$ cat config.mk
export PLATFORM = ihp-sg13g2
export DESIGN_NAME = collision_sweep
export DESIGN_NICKNAME = d
export VERILOG_FILES = /design/src/rtl/collision_pkg.sv /design/src/rtl/aabb_collision.sv /design/src/rtl/collision_sweep.sv
export SDC_FILE = /design/constraint.sdc
export NUM_CORES = 1
export LEC_CHECK = 0
export ABC_AREA = 1
export BUFFER_PORTS_ARGS = -buffer_cell sg13g2_buf_2
export CAP_MARGIN = 0
export CORE_MARGIN = 35
export CORE_UTILIZATION = 55
export DETAILED_ROUTE_END_ITERATION = 10
export PLACE_DENSITY_LB_ADDON = 0.1
export SLEW_MARGIN = 20
export SYNTH_ARGS = -nofsm -noshare
export SYNTH_HDL_FRONTEND = slang
export SYNTH_HIERARCHICAL = 1
export SYNTH_SLANG_ARGS = --single-unit
$ cat constraint.sdc
create_clock -name clk -period 2.9 [get_ports clk]
set_input_delay 0 -clock clk [delete_from_list [all_inputs] [get_ports clk]]
set_output_delay 0 -clock clk [all_outputs]
set_load 0.005 [all_outputs]
$ cat src/rtl/collision_pkg.sv
// Shared types and elaboration helpers for the collision sweep engine.
// POSITION_WIDTH sets the coordinate width; it defaults to 16 bits when not defined.
`ifndef POSITION_WIDTH
`define POSITION_WIDTH 16
`endif

package collision_pkg;

  localparam int PW = `POSITION_WIDTH;

  typedef logic [1:0] state_t;
  localparam state_t ST_IDLE  = 2'd0;
  localparam state_t ST_SWEEP = 2'd1;
  localparam state_t ST_FLUSH = 2'd2;

  typedef struct packed {
    logic [PW-1:0] x1;
    logic [PW-1:0] y1;
    logic [PW-1:0] x2;
    logic [PW-1:0] y2;
  } box_t;

  // Number of unordered pairs (a,b), a<b, among n slots.
  function automatic int pair_count(input int n);
    return (n * (n - 1)) / 2;
  endfunction

  // Bits needed to hold values 0..n-1 (at least one bit).
  function automatic int idx_width(input int n);
    int w;
    w = 1;
    for (int i = 1; i < 32; i++) begin
      if ((1 << w) < n) w = i + 1;
    end
    return w;
  endfunction

endpackage

$ cat src/rtl/aabb_collision.sv
// Axis-aligned bounding-box overlap test between two boxes (x1,y1) .. (x2,y2).
module aabb_collision
  import collision_pkg::*;
(
  input  box_t i_a,
  input  box_t i_b,
  output logic o_overlap
);

  // Strict inequalities: boxes that only share an edge or a corner do not overlap.
  assign o_overlap = (i_a.x1 < i_b.x2) && (i_b.x1 < i_a.x2) &&
                     (i_a.y1 < i_b.y2) && (i_b.y1 < i_a.y2);

endmodule

$ cat src/rtl/collision_sweep.sv
// Brute-force pairwise collision sweep over a small register table of boxes.
// Define COLLISION_PAIR_STREAM_EN to add the pair_* hit stream with back-pressure.
module collision_sweep
  import collision_pkg::*;
#(
  parameter int NUM_OBJ = 8,
  parameter int IDX_W   = 3
)
(
  input  logic               clk,
  input  logic               rst_n,
  input  logic               wr_en,
  input  logic [IDX_W-1:0]   wr_idx,
  input  logic [PW-1:0]      wr_x1,
  input  logic [PW-1:0]      wr_y1,
  input  logic [PW-1:0]      wr_x2,
  input  logic [PW-1:0]      wr_y2,
  input  logic               wr_active,
  input  logic               start,
  output logic               busy,
  output logic               done,
  output logic [NUM_OBJ-1:0] hit_mask
`ifdef COLLISION_PAIR_STREAM_EN
  ,
  output logic               pair_valid,
  input  logic               pair_ready,
  output logic [IDX_W-1:0]   pair_a,
  output logic [IDX_W-1:0]   pair_b
`endif
);

  localparam int PAIRS = pair_count(NUM_OBJ);
  localparam int CNT_W = idx_width(PAIRS);

  box_t               r_box [NUM_OBJ];
  logic [NUM_OBJ-1:0] r_active;
  state_t             r_state;
  logic [IDX_W-1:0]   r_a;
  logic [IDX_W-1:0]   r_b;
  logic [CNT_W-1:0]   r_cnt;
  logic [NUM_OBJ-1:0] r_hit_mask;

  logic w_stall;
  logic w_drained;
  logic w_issue;
  logic w_last;
  logic w_overlap;
  logic w_hit;

  assign busy     = (r_state != ST_IDLE);
  assign hit_mask = r_hit_mask;
  assign w_issue  = (r_state == ST_SWEEP) && !w_stall;
  assign w_last   = (r_cnt == CNT_W'(PAIRS - 1));
  assign w_hit    = w_issue && w_overlap && r_active[r_a] && r_active[r_b];
  assign done     = (r_state == ST_FLUSH) && w_drained;

  // NOTE: the table is reset entry by entry because a cleared table is part of the
  // defined reset state; this forces flops rather than a RAM macro, which is fine at this size.
  always_ff @(posedge clk or negedge rst_n) begin
    if (!rst_n) begin
      for (int i = 0; i < NUM_OBJ; i++) r_box[i] <= '0;
      r_active <= '0;
    end else if (wr_en && (r_state == ST_IDLE)) begin
      r_box[wr_idx]    <= '{x1: wr_x1, y1: wr_y1, x2: wr_x2, y2: wr_y2};
      r_active[wr_idx] <= wr_active;
    end
  end

  aabb_collision u_cmp (
    .i_a       (r_box[r_a]),
    .i_b       (r_box[r_b]),
    .o_overlap (w_overlap)
  );

  // NOTE: all state updates use non-blocking assignments so every flop samples
  // the pre-edge values of the others, independent of statement order.
  always_ff @(posedge clk or negedge rst_n) begin
    if (!rst_n) begin
      r_state    <= ST_IDLE;
      r_a        <= '0;
      r_b        <= IDX_W'(1);
      r_cnt      <= '0;
      r_hit_mask <= '0;
    end else begin
      case (r_state)
        ST_IDLE: begin
          if (start) begin
            r_state    <= ST_SWEEP;
            r_a        <= '0;
            r_b        <= IDX_W'(1);
            r_cnt      <= '0;
            r_hit_mask <= '0;
          end
        end
        ST_SWEEP: begin
          if (w_issue) begin
            if (w_hit) begin
              r_hit_mask <= r_hit_mask | (NUM_OBJ'(1) << r_a) | (NUM_OBJ'(1) << r_b);
            end
            r_cnt <= r_cnt + CNT_W'(1);
            // Row-major walk of the upper triangle: b wraps to a+2 when a advances.
            if (r_b == IDX_W'(NUM_OBJ - 1)) begin
              r_a <= r_a + IDX_W'(1);
              r_b <= r_a + IDX_W'(2);
            end else begin
              r_b <= r_b + IDX_W'(1);
            end
            if (w_last) r_state <= ST_FLUSH;
          end
        end
        ST_FLUSH: begin
          if (w_drained) r_state <= ST_IDLE;
        end
        default: r_state <= ST_IDLE;
      endcase
    end
  end

`ifdef COLLISION_PAIR_STREAM_EN
  logic             r_pv;
  logic [IDX_W-1:0] r_pa;
  logic [IDX_W-1:0] r_pb;

  // A held word stalls issue, so a new hit can only load the buffer when it is
  // empty or transferring in the same cycle; nothing is dropped or repeated.
  assign w_stall   = r_pv && !pair_ready;
  assign w_drained = !r_pv || pair_ready;

  always_ff @(posedge clk or negedge rst_n) begin
    if (!rst_n) begin
      r_pv <= 1'b0;
      r_pa <= '0;
      r_pb <= '0;
    end else if (w_hit) begin
      r_pv <= 1'b1;
      r_pa <= r_a;
      r_pb <= r_b;
    end else if (pair_ready) begin
      r_pv <= 1'b0;
    end
  end

  assign pair_valid = r_pv;
  assign pair_a     = r_pa;
  assign pair_b     = r_pb;
`else
  assign w_stall   = 1'b0;
  assign w_drained = 1'b1;
`endif

endmodule

==> results of run 1 <==
power by group:
group | switching [mW] | total (mW) | internal [mW]
clock network | 2.36 | 7.24 | 4.88
registers | 1.36 | 14.6 | 13.3
logic | 6.36 | 9.95 | 3.59
total | 10.1 | 31.8 | 21.7
layout make-up:
cell class              count  area [µm²]
inverters                 196        1140
flip-flops and latches    541       26500
fillers                  4608       33800
repair buffers            715        6660
clock buffers              98        4420
multi-input cells        2153       20300
sequential cells by signal, summed over array words and instances (netlist names):
signal    cells
hit_mask      8
r_a           3
r_active      8
r_b           3
r_box       512
r_cnt         5
r_state       2
metal layers:
metal   vias to the layer above  part of all wire  routed length (µm)
Metal5                        -            0.0049                 684
Metal4                       73             0.077               10900
Metal3                     1736              0.47               66400
Metal2                    13400              0.45               62600
Metal1                    12900                 -                   -
cells in the final DEF (no fill, tap or decap), drive strengths merged, types with 4 or more instances in the layout:
cell	instances
buf	751
nand2	655
o21ai	554
dfrbpq	541
a22oi	314
a221oi	223
inv	196
a21oi	137
nor2	92
dlygate4sd3	62
nor2b	53
nand3	33
nand2b	20
and2	15
a21o	14
and3	12
nor3	10
nor4	7
xnor2	5
and4	4
path summary, 6_finish.rpt:
path                                 startpoint                       to  slack [ns]  depth (start not counted)
max                          r_a[1]$_DFFE_PN0P_  hit_mask[7]$_DFFE_PN0P_        0.12                         22
min                                    wr_x2[2]   r_box[274]$_DFFE_PN0P_        0.03                          3
max reg2reg                  r_a[1]$_DFFE_PN0P_  hit_mask[7]$_DFFE_PN0P_        0.12                         22
min reg2reg                r_cnt[4]$_DFFE_PN0P_     r_cnt[4]$_DFFE_PN0P_        0.29                          1
max in group asynchronous                 rst_n    r_box[92]$_DFFE_PN0P_        1.48                          7
min in group asynchronous                 rst_n    r_box[21]$_DFFE_PN0P_        0.30                          2
worst reg2reg max path, stage delays in order, from the launching register on:
cell and delay (ns):
dfrbpq_2 0.24, inv_4 0.05, nand2_2 0.04, inv_2 0.04, buf_2 0.14, buf_8 0.12
buf_2 0.15, buf_1 0.18, a221oi_1 0.18, a22oi_1 0.19, a22oi_1 0.16, a21oi_1 0.06
a221oi_1 0.16, nand2_1 0.10, nand2_1 0.05, nand3_1 0.09, nor2_2 0.08, nand2_1 0.07
a21oi_1 0.12, nand3_1 0.15, nand2_2 0.16, nand2_2 0.08, nand2_2 0.03
per-stage QoR:
stage	hold slack [ns]	instance area, µm²
6_report	0.0347	59000
5_1_grt	0.00664	59000
4_1_cts	0.00180	58900
3_5_place_dp	0.266	53400
3_3_place_gp	0.264	53400
2_1_floorplan	0.0970	52000
cell families after synthesis:
kind of cell | Yosys count | synth area share
and+or+nand+nor | 905 | 0.136
DFF | 541 | 0.510
xor gates and xnor gates | 6 | 0.00168
AOI/OAI and AO/OA | 1242 | 0.252
buffers and inverters | 473 | 0.0999
what timing repair did:
item,CTS,global route
gates cloned,0,0
setup endpoints to repair,8,8
hold endpoints to repair,448,2
hold buffers,61,1
setup buffers,4,6
pin swaps,1,11
gates resized for setup,0,21
==> reports/qor.yml, run 1 <==
drc: 0
final.period_utilization: 0.959
worstSetupPathType: "reg2reg"
path_cells: "inv_4 > nand2_2 > inv_2 > buf_2 > buf_8 > buf_2 > buf_1 > a221oi_1 > a22oi_1 > a22oi_1 > a21oi_1 > a221oi_1 > nand2_1 > nand2_1 > nand3_1 > nor2_2 > nand2_1 > a21oi_1 > nand3_1 > nand2_2 > nand2_2 > nand2_2"
cts_tree: "built"
cp_max_fo: 8
ys_types: 34
syn-num-nets: 3239
n_tap_cell: 0
slowest_delay_ns: 0.24
drtIter0Drc: 2233
first_pass_iters: 5
htreeDepth: 4
violations: "fanout limit"
grt_max_degree: 17
clkTransAtPathRegs_ns: 0.03
max_freq_mhz: 360
grt_pass1_vias: 26900
maxSlewViolCount: 0
fp-row-count: 80
required_ns: 3.12
routed_wl_mm: 141
ant_nets: 0
fin_total_pwr_mw: 31.8
cts_sinks: 541
wl_per_cell_um: 38.0
fin_util: 0.636
vias: 28100
dp_hpwl_mm: 108
final_cells: 3703
cpMaxStageDelayCell: "dfrbpq_2"
syn_area_per_cell_um2: 16.4
synthTopCellsByArea: "dfrbpq_1 (51%), o21ai_1 (9.7%), nand2_1 (8.9%)"
peakVddDrop_mv: 11.8
dp_cells: 3533
clockRootBuffer: "buf_16"
worstMarginPinSlew_ns: 1.09
relSlewSlack: 0.565
setup_viol: 0
synth-seq-cells: 541
maxCapViolCount: 0
cts_buffers: 85
dieHeight_um: 377
endpoint_kind: "flip-flop"
grt-busiest-layer: "Metal2"
pre_cts_ws_ns: -0.0248
ys_warn_count: 4
io_pins: 82
track_usage: 0.124
hold_class: "in2reg"
synthFlopType: "dfrbpq_1"
fin_crit_ns: 2.78
viasPerCell: 7.59
metal4_usage: 0.00774
critPathBufInv: 6
die_area_mm2: 0.142
status: "finished, violations left"
worstSetupStartpointType: "flip-flop"
ys_seq_area_frac: 0.510
port_buffers: 81
tns_ns: 0
grt_pass1_wl_mm: 207
setup_slack_ns: 0.119
drive_gt1_frac: 0.105
use_metal3: 0.214
crit_path_frequent_cell: "nand2_2"
finalHoldViolCount: 0
synth_cells: 3167
crit_family: "compound AO/OA/AOI/OAI gates"
power_density_mw_per_mm2: 539
yosys.cell_count.top_type: "nand2_1"
insertion_delay_ns: 0.34
synth.top_cells.by_count: "nand2_1 (634), o21ai_1 (554), dfrbpq_1 (541)"
start_util: 0.560
arrival_ns: 3.00
num-nets-final: 3764
fin_worst_skew_ns: 0.00804
synth_top_cell_by_area: "dfrbpq_1"
grt_antenna_before_repair: 0
rsz0062_at_grt: "false"
num_antenna_cells: 0
synth_top_cell_area_share: 0.510
place.gp.congestion: 0.513
syn_to_final_growth_pct: 13.6
clock_path_buffers: 3
power.leakage_nw: 2520
gr-usage-metal2: 0.280
grt.overflow.total: 0
die_w_um: 377
core_area_mm2: 0.0929
synth_area_mm2: 0.0520
drv_fanout: 1
Note: power is estimated with default switching activity, not from simulation.
==> run 2: changes to the inputs <==
--- a/config.mk
+++ b/config.mk
@@ -5,12 +5,12 @@
 export SDC_FILE = /design/constraint.sdc
 export NUM_CORES = 1
 export LEC_CHECK = 0
-export ABC_AREA = 1
 export BUFFER_PORTS_ARGS = -buffer_cell sg13g2_buf_2
 export CAP_MARGIN = 0
 export CORE_MARGIN = 35
 export CORE_UTILIZATION = 55
 export DETAILED_ROUTE_END_ITERATION = 10
+export MAX_ROUTING_LAYER = Metal4
 export PLACE_DENSITY_LB_ADDON = 0.1
 export SLEW_MARGIN = 20
 export SYNTH_ARGS = -nofsm -noshare
==> run 2 against run 1 <==
  * The flow still finishes with violations (fanout limit)
  * Sequential share of layout area decreased by 1.4 points
  * Die area grew 3.5%
  * Hold slack better by 0.074 ns
  * Final cell count fell by 35%
  * Power rose by 11%
  * Core utilization fell by 0.88 points
  * Critical path depth fell by 7
  * Critical endpoint is now hit_mask[2]$_DFFE_PN0P_
  * Largest power group unchanged
==> reports/qor.yml, run 2 <==
holdWs_ns: 0.109  # was 0.0347 ns
route.metal3.wl_mm: 48.8  # was 66.4 mm
final_common_cell: "mux2_1"  # was nand2_1
hold_class: "in2reg"  # unchanged
largest-register: "r_box"  # unchanged
cts_sinks: 541  # unchanged
reg2reg_to: "hit_mask[2]$_DFFE_PN0P_"  # was hit_mask[7]$_DFFE_PN0P_
r2r_slack_ns: 0.10  # was 0.12 ns
drtIter0Drc: 879  # was 2233
dieHeight_um: 384  # was 377 µm
synth_top_cell_by_area: "dfrbpq_1"  # unchanged
syn-num-nets: 2095  # was 3239
drc: 0  # unchanged
clockRootBuffer: "buf_16"  # unchanged
worstSetupStartpointType: "flip-flop"  # unchanged
cts_buffers: 85  # unchanged
setup_viol: 0  # unchanged
relSlewSlack: 0.844  # was 0.565
cpMaxStageDelayCell: "mux4_1"  # was dfrbpq_2
arrival_ns: 3.02  # was 3.00 ns
maxCapViolCount: 0  # unchanged
violations: "fanout limit"  # unchanged
critPathBufInv: 4  # was 6
track_usage: 0.132  # was 0.124
fillerInstances: 4275  # was 4608
max_freq_mhz: 358  # was 360 MHz
final_cells: 2393  # was 3703
n_tap_cell: 0  # unchanged
synthFlopType: "dfrbpq_1"  # unchanged
peakVddDrop_mv: 6.39  # was 11.8 mV
viasPerCell: 7.68  # was 7.59
crit_path_frequent_cell: "mux2_1"  # was nand2_2
rr_worst_depth: 15  # was 22
dp_hpwl_mm: 83.6  # was 108 mm
metal2Wirelength_mm: 60.5  # was 62.6 mm
synth-seq-cells: 541  # unchanged
syn_area_per_cell_um2: 26.8  # was 16.4 µm²
syn_to_final_growth_pct: 12.4  # was 13.6%
wl_per_cell_um: 46.4  # was 38.0 µm
grt_pass1_vias: 20100  # was 26900
dp_cells: 2226  # was 3533
ys_warn_count: 4  # unchanged
grt_max_degree: 17  # unchanged
synth_cells: 2023  # was 3167
ant_nets: 0  # unchanged
finalHoldViolCount: 0  # unchanged
die_area_mm2: 0.147  # was 0.142 mm²
core_area_mm2: 0.0972  # was 0.0929 mm²
grt.overflow.total: 0  # unchanged
yosys.cell_count.top_type: "mux2_1"  # was nand2_1
vias: 18400  # was 28100
use_metal3: 0.154  # was 0.214
fin_util: 0.627  # was 0.636
first_pass_iters: 5  # unchanged
post_dp_cell_area_mm2: 0.0553  # was 0.0534 mm²
fin_worst_skew_ns: 0.0112  # was 0.00804 ns
htreeDepth: 4  # unchanged
ys_seq_area_frac: 0.489  # was 0.510
grt_pass1_wl_mm: 164  # was 207 mm
grt-busiest-layer: "Metal2"  # unchanged
insertion_delay_ns: 0.34  # about the same
path_depth: 15  # was 22
die_w_um: 384  # was 377 µm
worstMarginPinSlew_ns: 0.392  # was 1.09 ns
clkTransAtPathRegs_ns: 0.03  # about the same
required_ns: 3.12  # about the same
ys_types: 38  # was 34
crit_family: "simple AND/OR/NAND/NOR gates"  # was compound AO/OA/AOI/OAI gates
synthTopCellsByArea: "dfrbpq_1 (49%), mux2_1 (22%), mux4_1 (18%)"  # was dfrbpq_1 (51%), o21ai_1 (9.7%), nand2_1 (8.9%)
num_antenna_cells: 0  # unchanged
power.leakage_nw: 2780  # was 2520 nW
grt_antenna_before_repair: 0  # unchanged
drv_fanout: 1  # unchanged
worstSetupPathType: "reg2reg"  # unchanged
place.gp.congestion: 0.629  # was 0.513
maxSlewViolCount: 0  # unchanged
clock_path_buffers: 3  # unchanged
largest_reg_flops: 512  # unchanged
start_util: 0.558  # was 0.560
path_cells: "buf_4 > buf_1 > mux4_1 > mux2_1 > inv_1 > nor2_1 > a21o_1 > o21ai_1 > a21oi_1 > or4_1 > nor3_2 > nand3_1 > nor4_2 > buf_8 > mux2_1"  # was inv_4 > nand2_2 > inv_2 > buf_2 > buf_8 > buf_2 > buf_1 > a221oi_1 > a22oi_1 > a22oi_1 > a21oi_1 > a221oi_1 > nand2_1 > nand2_1 > nand3_1 > nor2_2 > nand2_1 > a21oi_1 > nand3_1 > nand2_2 > nand2_2 > nand2_2
io_pins: 82  # unchanged
gr-usage-metal2: 0.235  # was 0.280
num-nets-final: 2454  # was 3764
fp-row-count: 82  # was 80
fin_crit_ns: 2.80  # was 2.78 ns
drive_gt1_frac: 0.123  # was 0.105
metal4_usage: 0.00283  # was 0.00774
timing.rr.start: "r_b[0]$_DFFE_PN1P_"  # was r_a[1]$_DFFE_PN0P_
endpoint_kind: "flip-flop"  # unchanged
synth_top_cell_area_share: 0.489  # was 0.510
final.period_utilization: 0.964  # was 0.959
status: "finished, violations left"  # unchanged
crit_start: "r_b[0]$_DFFE_PN1P_"  # was r_a[1]$_DFFE_PN0P_
port_buffers: 81  # unchanged
rsz0062_at_grt: "false"  # unchanged
synth_area_mm2: 0.0542  # was 0.0520 mm²
cp_max_fo: 8  # unchanged
final_cell_mix: "mux2_1 (658), dfrbpq_1 (540), mux4_1 (258)"  # was nand2_1 (633), o21ai_1 (554), dfrbpq_1 (538)
routed_wl_mm: 111  # was 141 mm
endpoint: "hit_mask[2]$_DFFE_PN0P_"  # was hit_mask[7]$_DFFE_PN0P_
slowest_delay_ns: 0.28  # was 0.24 ns
stdcell_area_mm2: 0.0609  # was 0.0590 mm²
power_density_mw_per_mm2: 581  # was 539 mW/mm²
cts_tree: "built"  # unchanged
synth.top_cells.by_count: "mux2_1 (659), dfrbpq_1 (541), mux4_1 (258)"  # was nand2_1 (634), o21ai_1 (554), dfrbpq_1 (541)
wl_metal4_mm: 1.89  # was 10.9 mm
run 2: changes by cell type in the layout (fill, tap and decap cells not counted), moves of 29 or more:
cell	before	now
mux2_1	0	658
nand2_1	633	25
o21ai_1	554	34
a22oi_1	314	11
mux4_1	0	258
a221oi_1	223	13
buf_1	429	248
inv_1	177	46
a21oi_1	131	31
nor2_1	81	24
buf_2	174	129
nor2b_1	51	22
run 2: worst min-delay path, delay by kind of cell:
| family | cells | cell delay (ns) |
|---|---|---|
| simple gates | 2 | 0.19 |
| mux | 1 | 0.13 |
| buf+inv | 1 | 0.08 |
run 2: routing by layer:
layer,vias up,share of wire
Metal3,224,0.44
Metal5,-,0
Metal2,9096,0.54
Metal4,0,0.017
Metal1,9070,-
run 2: area by class of cell:
cell class | instances | area (µm²) | share of cell area
inverters | 49 | 276 | 0.00453
flip-flops and latches | 541 | 26500 | 0.435
multi-input cells | 1215 | 24800 | 0.407
clock buffers | 98 | 4420 | 0.0726
repair buffers | 490 | 4920 | 0.0807
run 2: timing repair:
action                                  in CTS  in global routing
setup buffers                                0                  2
endpoints found under the setup margin       8                  8
hold endpoints to repair                   526                  0
gates resized for setup                      3                 20
pin swaps                                    0                  7
hold buffers                                67                  0
run 2: worst min path at each step:
stage,start,end,slack (ns),depth (start not counted)
final,wr_idx[2],r_box[416]$_DFFE_PN0P_,0.11,4
after global routing,wr_idx[2],r_box[416]$_DFFE_PN0P_,0.07,4
after CTS,wr_idx[2],r_box[420]$_DFFE_PN0P_,0.06,4
after detailed placement,wr_y2[3],r_box[259]$_DFFE_PN0P_,0.25,2
after global placement,wr_x2[9],r_box[89]$_DFFE_PN0P_,0.25,2
after floorplan,rst_n,hit_mask[0]$_DFFE_PN0P_,0.1,0
run 2: logic make-up after synthesis:
| logic type | count (synthesis) | share of synthesized area |
|---|---|---|
| simple gates | 184 | 0.0317 |
| flops | 541 | 0.489 |
| mux | 917 | 0.402 |
| compound gates | 92 | 0.0173 |
| xor+xnor | 22 | 0.00589 |
| buf+inv | 267 | 0.0542 |
run 2: where the power goes:
group | switching [mW] | internal [mW]
registers | 1.53 | 14.2
logic | 4.70 | 7.72
clock network | 2.37 | 4.88
run 2: metrics by stage:
step	TNS, ns	total power, mW	setup WS [ns]
3_5_place_dp	-0.270	28.0	-0.0382
2_1_floorplan	0	24.9	0.467
3_3_place_gp	-0.361	27.8	-0.0473
6_report	0	35.4	0.103
5_1_grt	0	36.6	0.00108
4_1_cts	0	35.3	0.0655
==> run 3: changes to the inputs <==
--- a/config.mk
+++ b/config.mk
@@ -12,6 +12,7 @@
 export DETAILED_ROUTE_END_ITERATION = 10
 export MAX_ROUTING_LAYER = Metal4
 export PLACE_DENSITY_LB_ADDON = 0.1
+export REMOVE_ABC_BUFFERS = 1
 export SLEW_MARGIN = 20
 export SYNTH_ARGS = -nofsm -noshare
 export SYNTH_HDL_FRONTEND = slang
==> run 3 against run 2 <==
  * The run still ends with fanout limit unresolved
  * Clock skew down 0.0050 ns
  * Maximum frequency up 2.4%
  * Design area up 0.54%
  * Core utilization up 0.34 points
  * Clock power down 0.7%
  * First-iteration DRC count down 19%
  * Setup slack better by 0.066 ns
  * Global-route usage down 0.79 points
  * Clock-buffer cell count unchanged
  * Combinational power about the same
==> reports/qor.yml, run 3 (synthesized netlist as in run 2, its figures left out) <==
min_to: "r_box[333]$_DFFE_PN0P_"  # was r_box[416]$_DFFE_PN0P_
cts_setup_buffers: 0  # unchanged
track_usage: 0.124  # was 0.132
maxSlewViolCount: 0  # unchanged
die_area_mm2: 0.147  # unchanged
final_cell_mix: "mux2_1 (659), dfrbpq_1 (538), mux4_1 (258)"  # was mux2_1 (658), dfrbpq_1 (540), mux4_1 (258)
rr_worst_depth: 16  # was 15
vias: 18200  # was 18400
p_clk_frac: 0.203  # was 0.205
viasPerCell: 7.62  # was 7.68
dp_cells: 2227  # was 2226
stdcell_area_mm2: 0.0612  # was 0.0609 mm²
routed_wl_mm: 104  # was 111 mm
cts_buffers: 85  # unchanged
finalHoldViolCount: 0  # unchanged
fp-row-count: 82  # unchanged
peakVddDrop_mv: 11.5  # was 6.39 mV
timing.rr.start: "r_b[1]$_DFFE_PN0P_"  # was r_b[0]$_DFFE_PN1P_
clockRootBuffer: "buf_16"  # unchanged
port_buffers: 81  # unchanged
clock_path_buffers: 3  # unchanged
final_cells: 2391  # was 2393
power.leakage_nw: 2760  # was 2780 nW
rsz0062_at_grt: "false"  # unchanged
holdPathStages: 4  # unchanged
grt_antenna_before_repair: 0  # unchanged
relSlewSlack: 0.830  # was 0.844
max_freq_mhz: 366  # was 358 MHz
grt_pass1_vias: 20300  # was 20100
final.period_utilization: 0.942  # was 0.964
setup_slack_ns: 0.169  # was 0.103 ns
hp-start: "wr_idx[0]"  # was wr_idx[2]
place.gp.congestion: 0.588  # was 0.629
endpoint_kind: "flip-flop"  # unchanged
reg2reg_to: "hit_mask[4]$_DFFE_PN0P_"  # was hit_mask[2]$_DFFE_PN0P_
hold_class: "in2reg"  # unchanged
worstSetupPathType: "reg2reg"  # unchanged
first_pass_iters: 4  # was 5
pwr-share-comb: 0.354  # was 0.351
required_ns: 3.12  # about the same
drtIter0Drc: 713  # was 879
clkTransAtPathRegs_ns: 0.03  # about the same
drive_gt1_frac: 0.130  # was 0.123
largest_reg_flops: 512  # unchanged
arrival_ns: 2.95  # was 3.02 ns
io_pins: 82  # unchanged
p_seq_frac: 0.443  # was 0.444
dieHeight_um: 384  # unchanged
worstMarginPinSlew_ns: 0.427  # was 0.392 ns
worstSetupStartpointType: "flip-flop"  # unchanged
grt_max_degree: 17  # unchanged
violations: "fanout limit"  # unchanged
syn_to_final_growth_pct: 13.0  # was 12.4%
swShare: 0.238  # was 0.243
start_util: 0.558  # unchanged
dp_hpwl_mm: 77.2  # was 83.6 mm
power_density_mw_per_mm2: 578  # was 581 mW/mm²
final_common_cell: "mux2_1"  # unchanged
p_sw_mw: 8.43  # was 8.59 mW
num-nets-final: 2452  # was 2454
post_dp_cell_area_mm2: 0.0556  # was 0.0553 mm²
cp_max_fo: 8  # unchanged
r2r_slack_ns: 0.17  # was 0.10 ns
ant_nets: 0  # unchanged
grt.overflow.total: 0  # unchanged
drv_fanout: 1  # unchanged
cts_sinks: 541  # unchanged
insertion_delay_ns: 0.34  # about the same
cts_tree: "built"  # unchanged
largest-register: "r_box"  # unchanged
pre_cts_ws_ns: 0.0347  # was -0.0382 ns
fin_crit_ns: 2.73  # was 2.80 ns
die_w_um: 384  # unchanged
wl_per_cell_um: 43.4  # was 46.4 µm
intPower_mw: 27.0  # was 26.8 mW
drc: 0  # unchanged
setup_viol: 0  # unchanged
grt_pass1_wl_mm: 157  # was 164 mm
status: "finished, violations left"  # unchanged
core_area_mm2: 0.0972  # unchanged
fin_worst_skew_ns: 0.00622  # was 0.0112 ns
fin_util: 0.630  # was 0.627
n_tap_cell: 0  # unchanged
maxCapViolCount: 0  # unchanged
holdWs_ns: 0.0635  # was 0.109 ns
htreeDepth: 4  # unchanged
num_antenna_cells: 0  # unchanged
run 3: cell types whose count changed in the layout (fill, tap and decap cells not counted), moves of 2 or more:
cell,change
buf_4,-9
dfrbpq_1,-2
buf_1,-16
buf_8,+23
dfrbpq_2,+2
run 3: power by group through the flow:
stage | combinational (mW) | clock (mW) | sequential, mW
floorplan | 12.0 | 0 | 16.0
global placement | 12.3 | 0 | 15.7
detailed placement | 12.4 | 0 | 15.7
CTS | 12.5 | 7.24 | 15.7
global route | 13.3 | 7.51 | 16.0
finish | 12.5 | 7.20 | 15.7
run 3: cell type report:
class	instances	area (µm²)
flip-flops and latches	541	26500
inverters	49	276
clock buffers	98	4420
repair buffers	488	5240
fillers	4277	35900
multi-input cells	1215	24800
run 3: worst max-delay path by stage:
| stage | startpoint | endpoint | depth (start not counted) |
|---|---|---|---|
| 2_1_floorplan | r_b[1]$_DFFE_PN0P_ | hit_mask[0]$_DFFE_PN0P_ | 12 |
| 3_3_place_gp | r_b[0]$_DFFE_PN1P_ | hit_mask[2]$_DFFE_PN0P_ | 15 |
| 3_5_place_dp | r_b[1]$_DFFE_PN0P_ | hit_mask[1]$_DFFE_PN0P_ | 16 |
| 4_1_cts | r_a[1]$_DFFE_PN0P_ | hit_mask[2]$_DFFE_PN0P_ | 15 |
| 5_1_grt | r_b[0]$_DFFE_PN1P_ | hit_mask[2]$_DFFE_PN0P_ | 17 |
| 6_report | r_b[1]$_DFFE_PN0P_ | hit_mask[4]$_DFFE_PN0P_ | 16 |
run 3: metal layers:
| metal | routed length [µm] | part of all wire | GRT usage | vias to the layer above |
|---|---|---|---|---|
| Metal2 | 54700 | 0.53 | 0.216 | 8942 |
| Metal5 | 0 | 0 | - | - |
| Metal4 | 1520 | 0.015 | 0.000672 | 0 |
| Metal1 | - | - | - | 9068 |
| Metal3 | 47600 | 0.46 | 0.150 | 213 |
run 3: timing repair:
action                                 CTS  global route
setup endpoints to repair                0             8
hold buffers                            66             0
endpoints found under the hold margin  524             0
gates resized for setup                  0            21
run 3: metrics by stage:
stage	total power [mW]	setup TNS, ns
floorplan	28.0	-43.93
global placement	27.9	0
detailed placement	28.1	0
CTS	35.4	0
global route	36.7	0
finish	35.4	0
run 3: critical path: stages, from the launching register on:
cell,delay [ns]
dfrbpq_1,0.23
buf_8,0.13
buf_8,0.11
buf_2,0.13
mux4_1,0.15
mux2_1,0.13
nand2b_1,0.13
nand3_1,0.13
nor2_1,0.11
nor4_2,0.22
nand3b_1,0.12
or4_1,0.26
nor3_2,0.16
nand3_1,0.13
nor4_2,0.18
buf_8,0.13
mux2_1,0.16
